**config.mk**
```make
export PLATFORM = ihp-sg13g2
export DESIGN_NAME = ctr_pr_n
export DESIGN_NICKNAME = d
export VERILOG_FILES = /design/src/rtl/ctr_pr_n.sv
export SDC_FILE = /design/constraint.sdc
export NUM_CORES = 1
export LEC_CHECK = 0
export CORE_AREA = 18 18 81 84
export DETAILED_ROUTE_END_ITERATION = 7
export DIE_AREA = 0 0 99 102
export DONT_BUFFER_PORTS = 1
export PLACE_DENSITY = 0.3
export SLEW_MARGIN = 10
export SYNTH_ARGS = -nofsm -noshare
export SYNTH_HDL_FRONTEND = slang
export SYNTH_SLANG_ARGS = --single-unit
```
**constraint.sdc**
```tcl
create_clock -name clk -period 0.8 [get_ports clk]
set_clock_uncertainty 0.15 [all_clocks]
set_input_delay 0.16 -clock clk [delete_from_list [all_inputs] [get_ports clk]]
set_output_delay 0.16 -clock clk [all_outputs]
set_load 0.01 [all_outputs]
```
**src/rtl/ctr_pr_n.sv**
```systemverilog
// Parametrised Fibonacci XOR LFSR counter with truncated modulus, up/down stepping,
// synchronous load and a combinational terminal-count flag.
`timescale 1ns/1ps
module ctr_pr_n #(
  parameter int unsigned W    = 4,
  parameter logic [W-1:0] TAPS = 4'b1100,
  parameter int unsigned SEED = 1,
  parameter int unsigned MOD  = 15
) (
  input  logic         clk,
  input  logic         rst,
  input  logic         inc,
  input  logic         dir,
  input  logic         ld,
  input  logic [W-1:0] d,
  output logic [W-1:0] out,
  output logic         tc
);

  localparam logic [W-1:0] SEED_V = SEED[W-1:0];
  localparam logic [W-1:0] ZERO_V = {W{1'b0}};

  // Elaboration-time parameter sanity
  if (W < 32'd3 || W > 32'd24) begin : g_bad_w
    $error("ctr_pr_n: W must be in 3..24");
  end
  if (TAPS[W-1] != 1'b1) begin : g_bad_taps
    $error("ctr_pr_n: TAPS[W-1] must be 1");
  end
  if (SEED == 32'd0 || SEED >= (32'd1 << W)) begin : g_bad_seed
    $error("ctr_pr_n: SEED must be nonzero and below 2^W");
  end
  if (MOD < 32'd2 || MOD > ((32'd1 << W) - 32'd1)) begin : g_bad_mod
    $error("ctr_pr_n: MOD must be in 2..2^W-1");
  end

  function automatic logic [W-1:0] fwd_step(input logic [W-1:0] s);
    logic fb;
    fb = ^(s & TAPS);
    return {s[W-2:0], fb};
  endfunction

  // Inverse of fwd_step: the bit shifted out is recovered from the feedback equation.
  function automatic logic [W-1:0] rev_step(input logic [W-1:0] s);
    logic [W-1:0] p;
    p[W-2:0] = s[W-1:1];
    p[W-1]   = s[0] ^ (^(s[W-1:1] & TAPS[W-2:0]));
    return p;
  endfunction

  function automatic logic [W-1:0] calc_term();
    logic [W-1:0] t;
    t = SEED_V;
    for (int unsigned i = 32'd1; i < MOD; i++) begin
      t = fwd_step(t);
    end
    return t;
  endfunction

  localparam logic [W-1:0] TERM = calc_term();

  logic [W-1:0] s_q;
  logic [W-1:0] s_d;
  logic         at_term;
  logic         at_seed;

  assign at_term = (s_q == TERM);
  assign at_seed = (s_q == SEED_V);
  assign out     = s_q;
  assign tc      = inc & ~ld & ((~dir & at_term) | (dir & at_seed));

  // Next-state selection: load beats stepping; wraps jump between SEED and TERM.
  always_comb begin
    s_d = s_q;
    if (ld) begin
      if (d == ZERO_V) begin
        s_d = SEED_V;
      end else begin
        s_d = d;
      end
    end else if (inc) begin
      if (dir) begin
        if (at_seed) begin
          s_d = TERM;
        end else begin
          s_d = rev_step(s_q);
        end
      end else begin
        if (at_term) begin
          s_d = SEED_V;
        end else begin
          s_d = fwd_step(s_q);
        end
      end
    end else begin
      s_d = s_q;
    end
  end

  // State register with asynchronous reset to SEED
  always_ff @(posedge clk or posedge rst) begin
    if (rst) begin
      s_q <= SEED_V;
    end else begin
      s_q <= s_d;
    end
  end

endmodule

```
# After elaboration in Yosys (flattened, before gate mapping)
# Index checks and enable logic that the tools add are counted.
totals:
  register_bits: 4
  latchBits: 0
  mem_bits_rw: 0
  romBits: 0
  input_bits: 9
  output_inout_bits: 5
  elab_cells: 21
  n_memories: 0
classes:
  addsub: 0
  mul: 0
  div_mod_pow: 0
  order_cmp: 0
  eq_ne: 2
  shifts: 0
  muxes: 6
  bitwise: 8
  reduce_logical: 4
ops:
  columns: ["cell", "count"]
  rows:
  - ["$mux W4", 6]
  - ["$and A1 B1 Y1", 4]
  - ["$eq A4 B1 Y1 const B", 1]
  - ["$eq A4 B4 Y1 const B", 1]
  - ["$logic_not A4 Y1", 1]
  - ["$reduce_xor A4 Y1", 1]
  - ["$reduce_xor A3 Y1", 1]
  - ["$not A1 Y1", 2]
  - ["$reduce_bool A2 Y1", 1]
  - ["$or A1 B1 Y1", 1]
  - ["$xor A1 B1 Y1", 1]

# Depth between registers and ports, before layout
# Gate-level depths: netlist of the first run.
logic_depth:
  ltp_word: 6
  ltp_mapped: 4
  mapped_depth_nobuf: 3

# Worst setup path before layout of the first run
# OpenSTA, ideal clock, no wires.
synth_path:
  path_type: "reg-to-output"
  start: "register s_q[0] (netlist: out[0])"
  end: "output port tc"
  arrival_time_ns: 0.578
  t_required_ns: 0.490
  slack_ns: -0.088
  stages_incl_launch_ff: 4
  n_path_buf: 0
  path_cell_list: "dfrbpq_1 > nor2b_1 > a22oi_1 > nor4_1"
synth_between:
  elab_chain_len: 4
  elab_cells_between_ends: 6
  classes_between: "eq/ne (2); bitwise (4)"
synth_lines:
  columns: ["element", "line_no", "rtl"]
  rows:
  - ["start: declaration", "62", "logic [W-1:0] s_q;"]
  - ["start signal: assignment", "103", "s_q <= SEED_V;"]
  - ["start signal: assignment", "105", "s_q <= s_d;"]
  - ["$eq A4 B4 Y1 / $eq A4 B1 Y1 (equally long branches)", "67, 68", null]
  - ["$and A1 B1 Y1", "70", "assign tc = inc & ~ld & ((~dir & at_term) | (dir & at_seed));"]
  - ["$or A1 B1 Y1 (*)", "70", null]
  - ["$and A1 B1 Y1 (*)", "70", null]
  - ["end: declaration", "17", "output logic tc"]
# Mark *: on every way between the ends. The rest lies on a longest branch, timed or not.

# Worst setup path after layout of the first run
# Same ends and word-level chain as after synthesis.

==> implementation parameters, run 1 <==
Parameter                              Value

Worst hold path
  WHS Endpoint ... out[1]
  Worst min-delay path class ... primary input to flop
  Worst hold path depth ... 2
  Hold path startpoint ... inc

Worst setup path
  Kind of launch point of the worst setup path ... flop
  Worst R2R Start ... out[0]
  Startpoint-to-endpoint class of the critical path ... flop to output port
  Worst Path Required ... 490 ps
  Kind of end point of the critical path ... output port
  Count of cells along the worst register-to-register path ... 5
  Reg-to-Reg End ... out[3]
  Setup slack on the worst flop-to-flop path ... -140 ps
  Largest driver fanout on the critical path ... 3
  Worst Path Arrival ... 690 ps

Routing
  Vias ... between 300 and 400
  First-iteration detailed-routing DRC count ... 28
  Routed wire length ... about 1600 um
  Number of DRC violations after detailed routing ... 0
  Number of routed nets with antenna violations ... 0
  First-pass DRT Iterations ... 4
  DR WL/cell ... 25.2 um
  Vias per std cell ... 5.24

Global routing
  Global routing usage summed across all routing layers ... 2.24%
  Pin count of the biggest net entering global routing ... 10
  First-pass GRT wire length ... around 2300 um
  Via count of the first global-routing pass ... 346
  Global route overflow ... 0
  Initial antenna violation count ... 0

Timing
  Final max-slew violation count ... 0
  RSZ-0062 raised after global routing ... yes
  Number of hold violations in the final report ... 1
  Total setup violations reported at the end of the flow ... 8
  Transition time at the pin with the least slew margin ... 175 ps
  F_max ... approximately 1.0 GHz
  Worst Setup Slack, final ... -203 ps
  Tightest hold margin ... -0.503 ps
  Worst slew margin ... 93.0%
  Minimum clock period ... approximately 1000 ps
  Number of max-fanout violations in the final report ... 0
  Final clock period utilization by the worst path ... 125%

Floorplanning
  Count of boundary I/O pins ... 14
  Floorplan core area ... 4010 um2
  Effective utilization at floorplan ... 13.6%
  Die width ... 99 um
  Number of core rows ... 17
  Height of the chip ... 102 um
  Area of the die ... 10,100 um2
  Tap cell count ... 0

Run
  Total of max-cap violations ... 0

Cells and area
  Most common cell after layout, fill and taps aside ... buf_8
  Layout area overhead ... 70.7%
  Number of flip-flops in the largest register ... 4
  N_diodes ... 0
  Area of combinational cells with multiple inputs ... 312 um2
  Fillcell total ... between 200 and 300
  Highest-count cells in the layout ignoring fill and taps ... 9 x buf_8, 8 x buf_1
  Final net count ... 73
  Layout cell share with drive strength beyond 1 ... a little over a third
  Register Area ... 203 um2

Clock network
  Sinks on Clock Net ... 4
  Number of H-tree branching levels ... 1
  TritonCTS clock tree ... done
  Clock Tree Buf Depth ... 2
  Number of CTS-inserted buffers ... 3
  Clock latency on the worst-skew pair ... 140 ps
  Buffer cell driving the clock tree root ... buf_2
  Clock slew at the register clock pins of the worst setup and hold paths ... 30 ps

Power and ir drop
  Leakage power of the design ... 0.200 uW
  PD cells ... 737 nW/um2
  Largest vdd supply drop ... 2.73 mV
  Tot Pwr ... 685 uW

Placed design
  Count of buffers inserted at the top-level ports ... 0
  Estimated wirelength of the detail-placed design ... ~1200 um
  Placer Congestion ... 0.497

Logic synthesis
  Synth Instances ... 38
  YS warnings ... 1
  Unique cell type count in the Yosys netlist ... 20
  Sequential fraction of the synthesis area ... 36.0%
  Average size of a mapped cell ... 14.3 um2
  Synth Register Bits ... 4
  Mapped Nets ... between 40 and 50
  Post-synthesis instance area ... 544 um2

Outcome
  Violations in the final reports ... negative hold slack, negative setup slack
  Status ... finished with violations
-- layer usage --
metal | wire [um] | global-route usage (%) | up-vias | part of all wire (%)
Metal4 | 21 | 0 | 0 | 1.3
Metal1 | - | - | 185 | -
Metal5 | 0 | 0 | - | 0
Metal3 | 670 | 3.49 | 4 | 42
Metal2 | 893 | 5.69 | 141 | 56
-- cell type report --
class                      count  share of cell area [%]
timing repair buffer          22                    37.7
multi-input combinational     28                    33.6
sequential                     4                    21.9
clock buffer                   4                    3.71
inverter                       5                    3.12
-- stage by stage --
stage          util [%]  instance area [um2]  cells  setup slack (ps)  setup TNS, ps
6_report           23.2                  929     63              -203           -681
5_1_grt            23.2                  929     63              -272          -1070
4_1_cts            19.4                  777     58              -230           -541
3_5_place_dp       16.0                  640     50             -82.3           -127
3_3_place_gp       16.0                  640     50             -56.9           -156
2_1_floorplan         -                  562     38             -31.1          -31.1
-- power by group --
group | switching (uW) | internal (uW)
combinational | 69.3 | 159
clock | 56.2 | 87.2
sequential | 16.1 | 298
-- critical path, stage by stage (launching register included) --
cell,delay [ps]
dfrbpq_2,190
nor2b_2,100
a22oi_1,80
nor4_2,180
-- logic make-up (layout without fill, tap and decap cells) --
family                    after synthesis  in the layout  synth area share [%]
and+or+nand+nor                        17             17                  31.0
AOI/OAI and AO/OA                       9              9                  17.6
buffers and inverters                   6             31                  9.34
DFF                                     4              4                  36.0
xor gates and xnor gates                1              1                  2.67
muxes                                   1              1                  3.33
-- worst max-delay path by stage --
stage | from | endpoint | slack [ps] | depth (start not counted)
after detailed placement | out[0] | tc | -80 | 3
after CTS | out[0] | tc | -230 | 3
final | out[0] | tc | -200 | 3
after floorplan | out[0] | tc | -30 | 3
after global placement | out[0] | out[1] | -60 | 4
after global routing | out[0] | tc | -270 | 3
-- synthesized netlist by cell type (all sizes together) --
master,number,area (um2)
buf,1,23.6
a221oi,1,14.5
nor4,1,10.9
a21o,1,12.7
inv,5,27.2
a21oi,2,18.1
nand3b,4,50.8
nor2,3,21.8
nand3,1,9.07
nand2,1,7.26
mux2,1,18.1
o21ai,2,18.1
or3,1,12.7
nand2b,2,18.1
a22oi,3,32.5
nor2b,1,9.07
xor2,1,14.5
dfrbpq,4,196
or2,3,29.0
-- what timing repair did --
| item | CTS | global route |
|---|---|---|
| setup buffers | 1 | 6 |
| endpoints found under the hold margin | 3 | 1 |
| hold buffers | 3 | 1 |
| pin swaps | 4 | 2 |
| gates resized for setup | 11 | 13 |
| setup endpoints to repair | 7 | 9 |
Note: power is estimated with default switching activity, not from simulation.
==> inputs of run 2 (changes only) <==
--- a/config.mk
+++ b/config.mk
@@ -5,11 +5,12 @@
 export SDC_FILE = /design/constraint.sdc
 export NUM_CORES = 1
 export LEC_CHECK = 0
-export CORE_AREA = 18 18 81 84
+export CORE_AREA = 24 24 87 90
 export DETAILED_ROUTE_END_ITERATION = 7
-export DIE_AREA = 0 0 99 102
+export DIE_AREA = 0 0 111 114
 export DONT_BUFFER_PORTS = 1
 export PLACE_DENSITY = 0.3
+export SKIP_LAST_GASP = 1
 export SLEW_MARGIN = 10
 export SYNTH_ARGS = -nofsm -noshare
 export SYNTH_HDL_FRONTEND = slang
==> implementation parameters, run 2 (same netlist as run 1, synthesis figures left out) <==
Parameter                              Value

Routing
  Number of DRC violations after detailed routing ... 0 (unchanged)
  Number of routed nets with antenna violations ... 0 (unchanged)
  First-pass DRT Iterations ... 2 (was 4)
  Routed wire length ... 1540 um (was 1590 um)
  First-iteration detailed-routing DRC count ... 35 (was 28)
  DR WL/cell ... 29.1 um (was 25.2 um)
  Vias per std cell ... 5.85 (was 5.24)
  Vias ... 310 (was 330)

Cells and area
  Highest-count cells in the layout ignoring fill and taps ... 7 x buf_2, 6 x buf_1, 4 x inv_1, 4 x nand3b_1, 4 x dfrbpq_2 (was 9 x buf_8, 8 x buf_1)
  Most common cell after layout, fill and taps aside ... buf_2 (was buf_8)
  Final cell area excluding filler cells ... 706 um2 (was 929 um2)
  Final net count ... 64 (was 73)
  N_diodes ... 0 (unchanged)
  Layout area overhead ... 29.7% (was 70.7%)
  Number of flip-flops in the largest register ... 4 (unchanged)
  Fillcell total ... 291 (was 284)
  Layout cell share with drive strength beyond 1 ... 30.2% (was 34.9%)
  Area of combinational cells with multiple inputs ... 312 um2 (unchanged)
  Register Area ... 203 um2 (unchanged)

Timing
  Worst slew margin ... 92.9% (was 93.0%)
  RSZ-0062 raised after global routing ... yes (unchanged)
  F_max ... 0.991 GHz (was 0.997 GHz)
  Number of hold violations in the final report ... 1 (unchanged)
  Tightest hold margin ... -2.22 ps (was -0.503 ps)
  Worst Setup Slack, final ... -209 ps (was -203 ps)
  TNS Setup ... -428 ps (was -681 ps)
  Total setup violations reported at the end of the flow ... 5 (was 8)
  Number of max-fanout violations in the final report ... 0 (unchanged)
  Final clock period utilization by the worst path ... 126% (was 125%)
  Final max-slew violation count ... 0 (unchanged)
  Minimum clock period ... 1010 ps (was 1000 ps)
  Transition time at the pin with the least slew margin ... 179 ps (was 175 ps)

Clock network
  Clock slew at the register clock pins of the worst setup and hold paths ... 30 ps (about the same)
  Sinks on Clock Net ... 4 (unchanged)
  Number of CTS-inserted buffers ... 3 (unchanged)
  Number of H-tree branching levels ... 1 (unchanged)
  Clock latency on the worst-skew pair ... 130 ps (was 140 ps)
  TritonCTS clock tree ... done (unchanged)
  Clock Tree Buf Depth ... 2 (unchanged)
  Buffer cell driving the clock tree root ... buf_2 (unchanged)

Outcome
  Status ... finished with violations (unchanged)
  Violations in the final reports ... negative hold slack, negative setup slack (unchanged)

Power and ir drop
  Clock network fraction of total power ... 21.4% (was 21.0%)
  PD cells ... 799 nW/um2 (was 737 nW/um2)
  Seq pwr share ... 55.2% (was 45.8%)
  Internal power summed over all cells ... 447 uW (was 543 uW)
  Combinational fraction of design power ... 23.3% (was 33.3%)
  Sw power ... 117 uW (was 142 uW)
  Largest vdd supply drop ... 3.23 mV (was 2.73 mV)
  Leakage power of the design ... 0.194 uW (was 0.200 uW)
  Tot Pwr ... 564 uW (was 685 uW)
  Switching Fraction ... 20.8% (was 20.7%)

Floorplanning
  Effective utilization at floorplan ... 14.3% (was 13.6%)
  Tap cell count ... 0 (unchanged)
  Number of core rows ... 16 (was 17)
  Area of the die ... 12,700 um2 (was 10,100 um2)
  Floorplan core area ... 3800 um2 (was 4010 um2)
  Height of the chip ... 114 um (was 102 um)
  Die width ... 111 um (was 99 um)
  Count of boundary I/O pins ... 14 (unchanged)

Worst setup path
  Startpoint-to-endpoint class of the critical path ... flop to output port (unchanged)
  Worst Path Arrival ... 700 ps (was 690 ps)
  Worst Path Required ... 490 ps (about the same)
  Kind of end point of the critical path ... output port (unchanged)
  Kind of launch point of the worst setup path ... flop (unchanged)
  Largest driver fanout on the critical path ... 3 (unchanged)

Global routing
  Global routing usage summed across all routing layers ... 1.82% (was 2.24%)
  Initial antenna violation count ... 0 (unchanged)
  Pin count of the biggest net entering global routing ... 10 (unchanged)
  Global route overflow ... 0 (unchanged)
  Via count of the first global-routing pass ... 345 (was 346)
  First-pass GRT wire length ... 2330 um (was 2260 um)

Run
  Total of max-cap violations ... 0 (unchanged)

Worst hold path
  Worst min-delay path class ... primary input to flop (unchanged)

Placed design
  Estimated wirelength of the detail-placed design ... 1200 um (was 1150 um)
  Placer Congestion ... 0.504 (was 0.497)
  Count of buffers inserted at the top-level ports ... 0 (unchanged)
  Placed cell area ... 597 um2 (was 640 um2)
## run 2: critical path: stages, from the launching register on
cell	delay, ps
dfrbpq_2	190
nor2b_2	110
a22oi_1	80
nor4_2	190
## run 2: path summary, 6_finish.rpt
path                              from  slack, ps  cells after the start     end
worst max-delay path            out[0]       -210                      3      tc
worst min-delay path              d[3]         -2                      2  out[3]
worst max register to register  out[0]        -80                      5  out[0]
worst min register to register  out[1]        230                      2  out[1]
max in group asynchronous          rst        400                      1  out[0]
min in group asynchronous          rst         80                      1  out[3]
## run 2: per-stage QoR
step / setup WS, ps / util, % / instances
detailed placement: -69.0 / 15.7 / 45
global placement: -57.7 / 15.7 / 45
CTS: -221 / 18.3 / 52
finish: -209 / 18.6 / 53
global route: -259 / 18.6 / 53
floorplan: -31.1 / - / 38
## run 2: cell type report
type                       count  share of cell area, %
multi-input combinational     28                   44.2
sequential                     4                   28.8
timing repair buffer          13                   19.0
inverter                       5                   4.11
clock buffer                   3                   3.86
## run 2: repair_timing
item,CTS,global route
endpoints found under the setup margin,8,9
pin swaps,1,3
setup buffers,2,2
hold buffers,2,0
gates resized for setup,7,3
endpoints found under the hold margin,3,0
## run 2: power groups by stage
stage | combinational (uW) | sequential [uW] | clock [uW]
2_1_floorplan | 66.9 | 316 | 0
3_3_place_gp | 101 | 315 | 0
3_5_place_dp | 99.3 | 314 | 0
4_1_cts | 129 | 312 | 126
5_1_grt | 147 | 313 | 142
6_report | 132 | 311 | 121
## run 2: per-layer routing
metal	routed length (um)	vias to the layer above	GRT usage, %
Metal1	-	165	-
Metal2	656	145	3.66
Metal3	887	0	3.58
Metal4	0	0	0
Metal5	0	-	0
==> inputs of run 3 (changes only) <==
--- a/config.mk
+++ b/config.mk
@@ -10,7 +10,6 @@
 export DIE_AREA = 0 0 111 114
 export DONT_BUFFER_PORTS = 1
 export PLACE_DENSITY = 0.3
-export SKIP_LAST_GASP = 1
 export SLEW_MARGIN = 10
 export SYNTH_ARGS = -nofsm -noshare
 export SYNTH_HDL_FRONTEND = slang
==> implementation parameters, run 3 (same netlist as run 1, synthesis figures left out) <==
Parameter                              Value

Global routing
  Global routing usage summed across all routing layers ... 1.81% (was 1.82%)
  Via count of the first global-routing pass ... 345 (unchanged)
  Global route overflow ... 0 (unchanged)
  Pin count of the biggest net entering global routing ... 10 (unchanged)
  First-pass GRT wire length ... 2320 um (was 2330 um)
  Initial antenna violation count ... 0 (unchanged)

Power and ir drop
  Tot Pwr ... 565 uW (was 564 uW)
  PD cells ... 799 nW/um2 (about the same)
  Leakage power of the design ... 0.193 uW (was 0.194 uW)
  Largest vdd supply drop ... 3.23 mV (about the same)

Timing
  Tightest hold margin ... -2.22 ps (about the same)
  Transition time at the pin with the least slew margin ... 179 ps (unchanged)
  Worst Setup Slack, final ... -209 ps (about the same)
  F_max ... 0.991 GHz (about the same)
  Number of max-fanout violations in the final report ... 0 (unchanged)
  Final clock period utilization by the worst path ... 126% (about the same)
  Minimum clock period ... 1010 ps (about the same)
  RSZ-0062 raised after global routing ... yes (unchanged)
  Final max-slew violation count ... 0 (unchanged)
  Worst slew margin ... 92.9% (unchanged)
  Total setup violations reported at the end of the flow ... 5 (unchanged)
  Number of hold violations in the final report ... 1 (unchanged)

Worst setup path
  Worst Path Required ... 490 ps (about the same)
  Setup slack on the worst flop-to-flop path ... -80 ps (about the same)
  Worst R2R Start ... out[0] (unchanged)
  Largest driver fanout on the critical path ... 3 (unchanged)
  Count of cells along the worst register-to-register path ... 5 (unchanged)
  Kind of launch point of the worst setup path ... flop (unchanged)
  Reg-to-Reg End ... out[0] (unchanged)
  Startpoint-to-endpoint class of the critical path ... flop to output port (unchanged)
  Worst Path Arrival ... 700 ps (about the same)
  Kind of end point of the critical path ... output port (unchanged)

Placed design
  Estimated wirelength of the detail-placed design ... 1200 um (unchanged)
  Placed cell area ... 597 um2 (unchanged)
  Count of buffers inserted at the top-level ports ... 0 (unchanged)
  Placer Congestion ... 0.504 (unchanged)

Worst hold path
  Hold path startpoint ... d[3] (unchanged)
  Worst hold path depth ... 2 (unchanged)
  WHS Endpoint ... out[3] (unchanged)
  Worst min-delay path class ... primary input to flop (unchanged)

Run
  Total of max-cap violations ... 0 (unchanged)

Cells and area
  Number of flip-flops in the largest register ... 4 (unchanged)
  Highest-count cells in the layout ignoring fill and taps ... 8 x buf_2, 5 x buf_1, 4 x inv_1, 4 x nand3b_1, 4 x dfrbpq_2 (was 7 x buf_2, 6 x buf_1, 4 x inv_1, 4 x nand3b_1, 4 x dfrbpq_2)
  Most common cell after layout, fill and taps aside ... buf_2 (unchanged)
  Fillcell total ... 292 (was 291)
  N_diodes ... 0 (unchanged)
  Final cell area excluding filler cells ... 708 um2 (was 706 um2)
  Layout cell share with drive strength beyond 1 ... 32.1% (was 30.2%)
  Layout area overhead ... 30.0% (was 29.7%)
  Final net count ... 64 (unchanged)

Routing
  Metal4 routed wirelength ... 0 um (unchanged)
  Vias per std cell ... 5.83 (was 5.85)
  Number of routed nets with antenna violations ... 0 (unchanged)
  Number of DRC violations after detailed routing ... 0 (unchanged)
  DR WL/cell ... 29.1 um (unchanged)
  Routed length on Metal3 ... 881 um (was 887 um)
  First-pass DRT Iterations ... 2 (unchanged)
  Vias ... 309 (was 310)
  Routed wire length ... 1540 um (unchanged)
  First-iteration detailed-routing DRC count ... 36 (was 35)
  DRT Metal2 WL ... 662 um (was 656 um)

Clock network
  Clock Tree Buf Depth ... 2 (unchanged)
  TritonCTS clock tree ... done (unchanged)
  Clock latency on the worst-skew pair ... 130 ps (about the same)
  Buffer cell driving the clock tree root ... buf_2 (unchanged)
  Number of CTS-inserted buffers ... 3 (unchanged)
  Clock slew at the register clock pins of the worst setup and hold paths ... 30 ps (about the same)
  Number of H-tree branching levels ... 1 (unchanged)
  Sinks on Clock Net ... 4 (unchanged)

Outcome
  Status ... finished with violations (unchanged)
  Violations in the final reports ... negative hold slack, negative setup slack (unchanged)

Floorplanning
  Number of core rows ... 16 (unchanged)
  Tap cell count ... 0 (unchanged)
  Area of the die ... 12,700 um2 (unchanged)
  Floorplan core area ... 3800 um2 (unchanged)
  Count of boundary I/O pins ... 14 (unchanged)
  Die width ... 111 um (unchanged)
  Effective utilization at floorplan ... 14.3% (unchanged)
  Height of the chip ... 114 um (unchanged)
## run 3: routing by layer
| layer | part of all wire, % | vias to the layer above | GRT usage [%] |
|---|---|---|---|
| Metal1 | - | 165 | - |
| Metal2 | 43 | 144 | 3.63 |
| Metal3 | 57 | 0 | 3.58 |
| Metal4 | 0 | 0 | 0 |
| Metal5 | 0 | - | 0 |
## run 3: report_power, final
part,switching [uW],internal [uW]
clock network,47.8,73.0
logic,55.7,77.1
registers,13.8,298
## run 3: through the flow
| stage | hold slack, ps | utilization [%] | worst slack, ps | setup TNS (ps) | std cells |
|---|---|---|---|---|---|
| 3_5_place_dp | 112 | 15.7 | -69.0 | -151 | 45 |
| 6_report | -2.22 | 18.6 | -209 | -426 | 53 |
| 3_3_place_gp | 118 | 15.7 | -57.7 | -197 | 45 |
| 5_1_grt | 7.98 | 18.6 | -259 | -738 | 53 |
| 2_1_floorplan | 90.9 | - | -31.1 | -31.1 | 38 |
| 4_1_cts | -2.77 | 18.4 | -221 | -548 | 52 |
## run 3: layout make-up
cell class                      count  area, um2  share of cell area (%)
Multi-Input combinational cell     28        312                    44.1
Timing Repair Buffer               13        136                    19.2
Inverter                            5       29.0                    4.10
Sequential cell                     4        203                    28.7
Clock buffer                        3       27.2                    3.85
## run 3: worst max-delay path by stage
| stage | from | endpoint | slack (ps) |
|---|---|---|---|
| global route | out[0] | tc | -260 |
| finish | out[0] | tc | -210 |
| floorplan | out[0] | tc | -30 |
| global placement | out[0] | tc | -60 |
| CTS | out[0] | tc | -220 |
| detailed placement | out[0] | tc | -70 |
## run 3: critical path, cell delays in order (launching register included)
cell and delay [ps]:
dfrbpq_2 190, nor2b_2 110, a22oi_1 80, nor4_2 190
## run 3: what timing repair did
| item | CTS | global route |
|---|---|---|
| pin swaps | 1 | 3 |
| hold endpoints to repair | 3 | 0 |
| resized for setup | 8 | 3 |
| hold buffers | 2 | 0 |
| setup buffers | 2 | 2 |
| setup endpoints to repair | 8 | 9 |
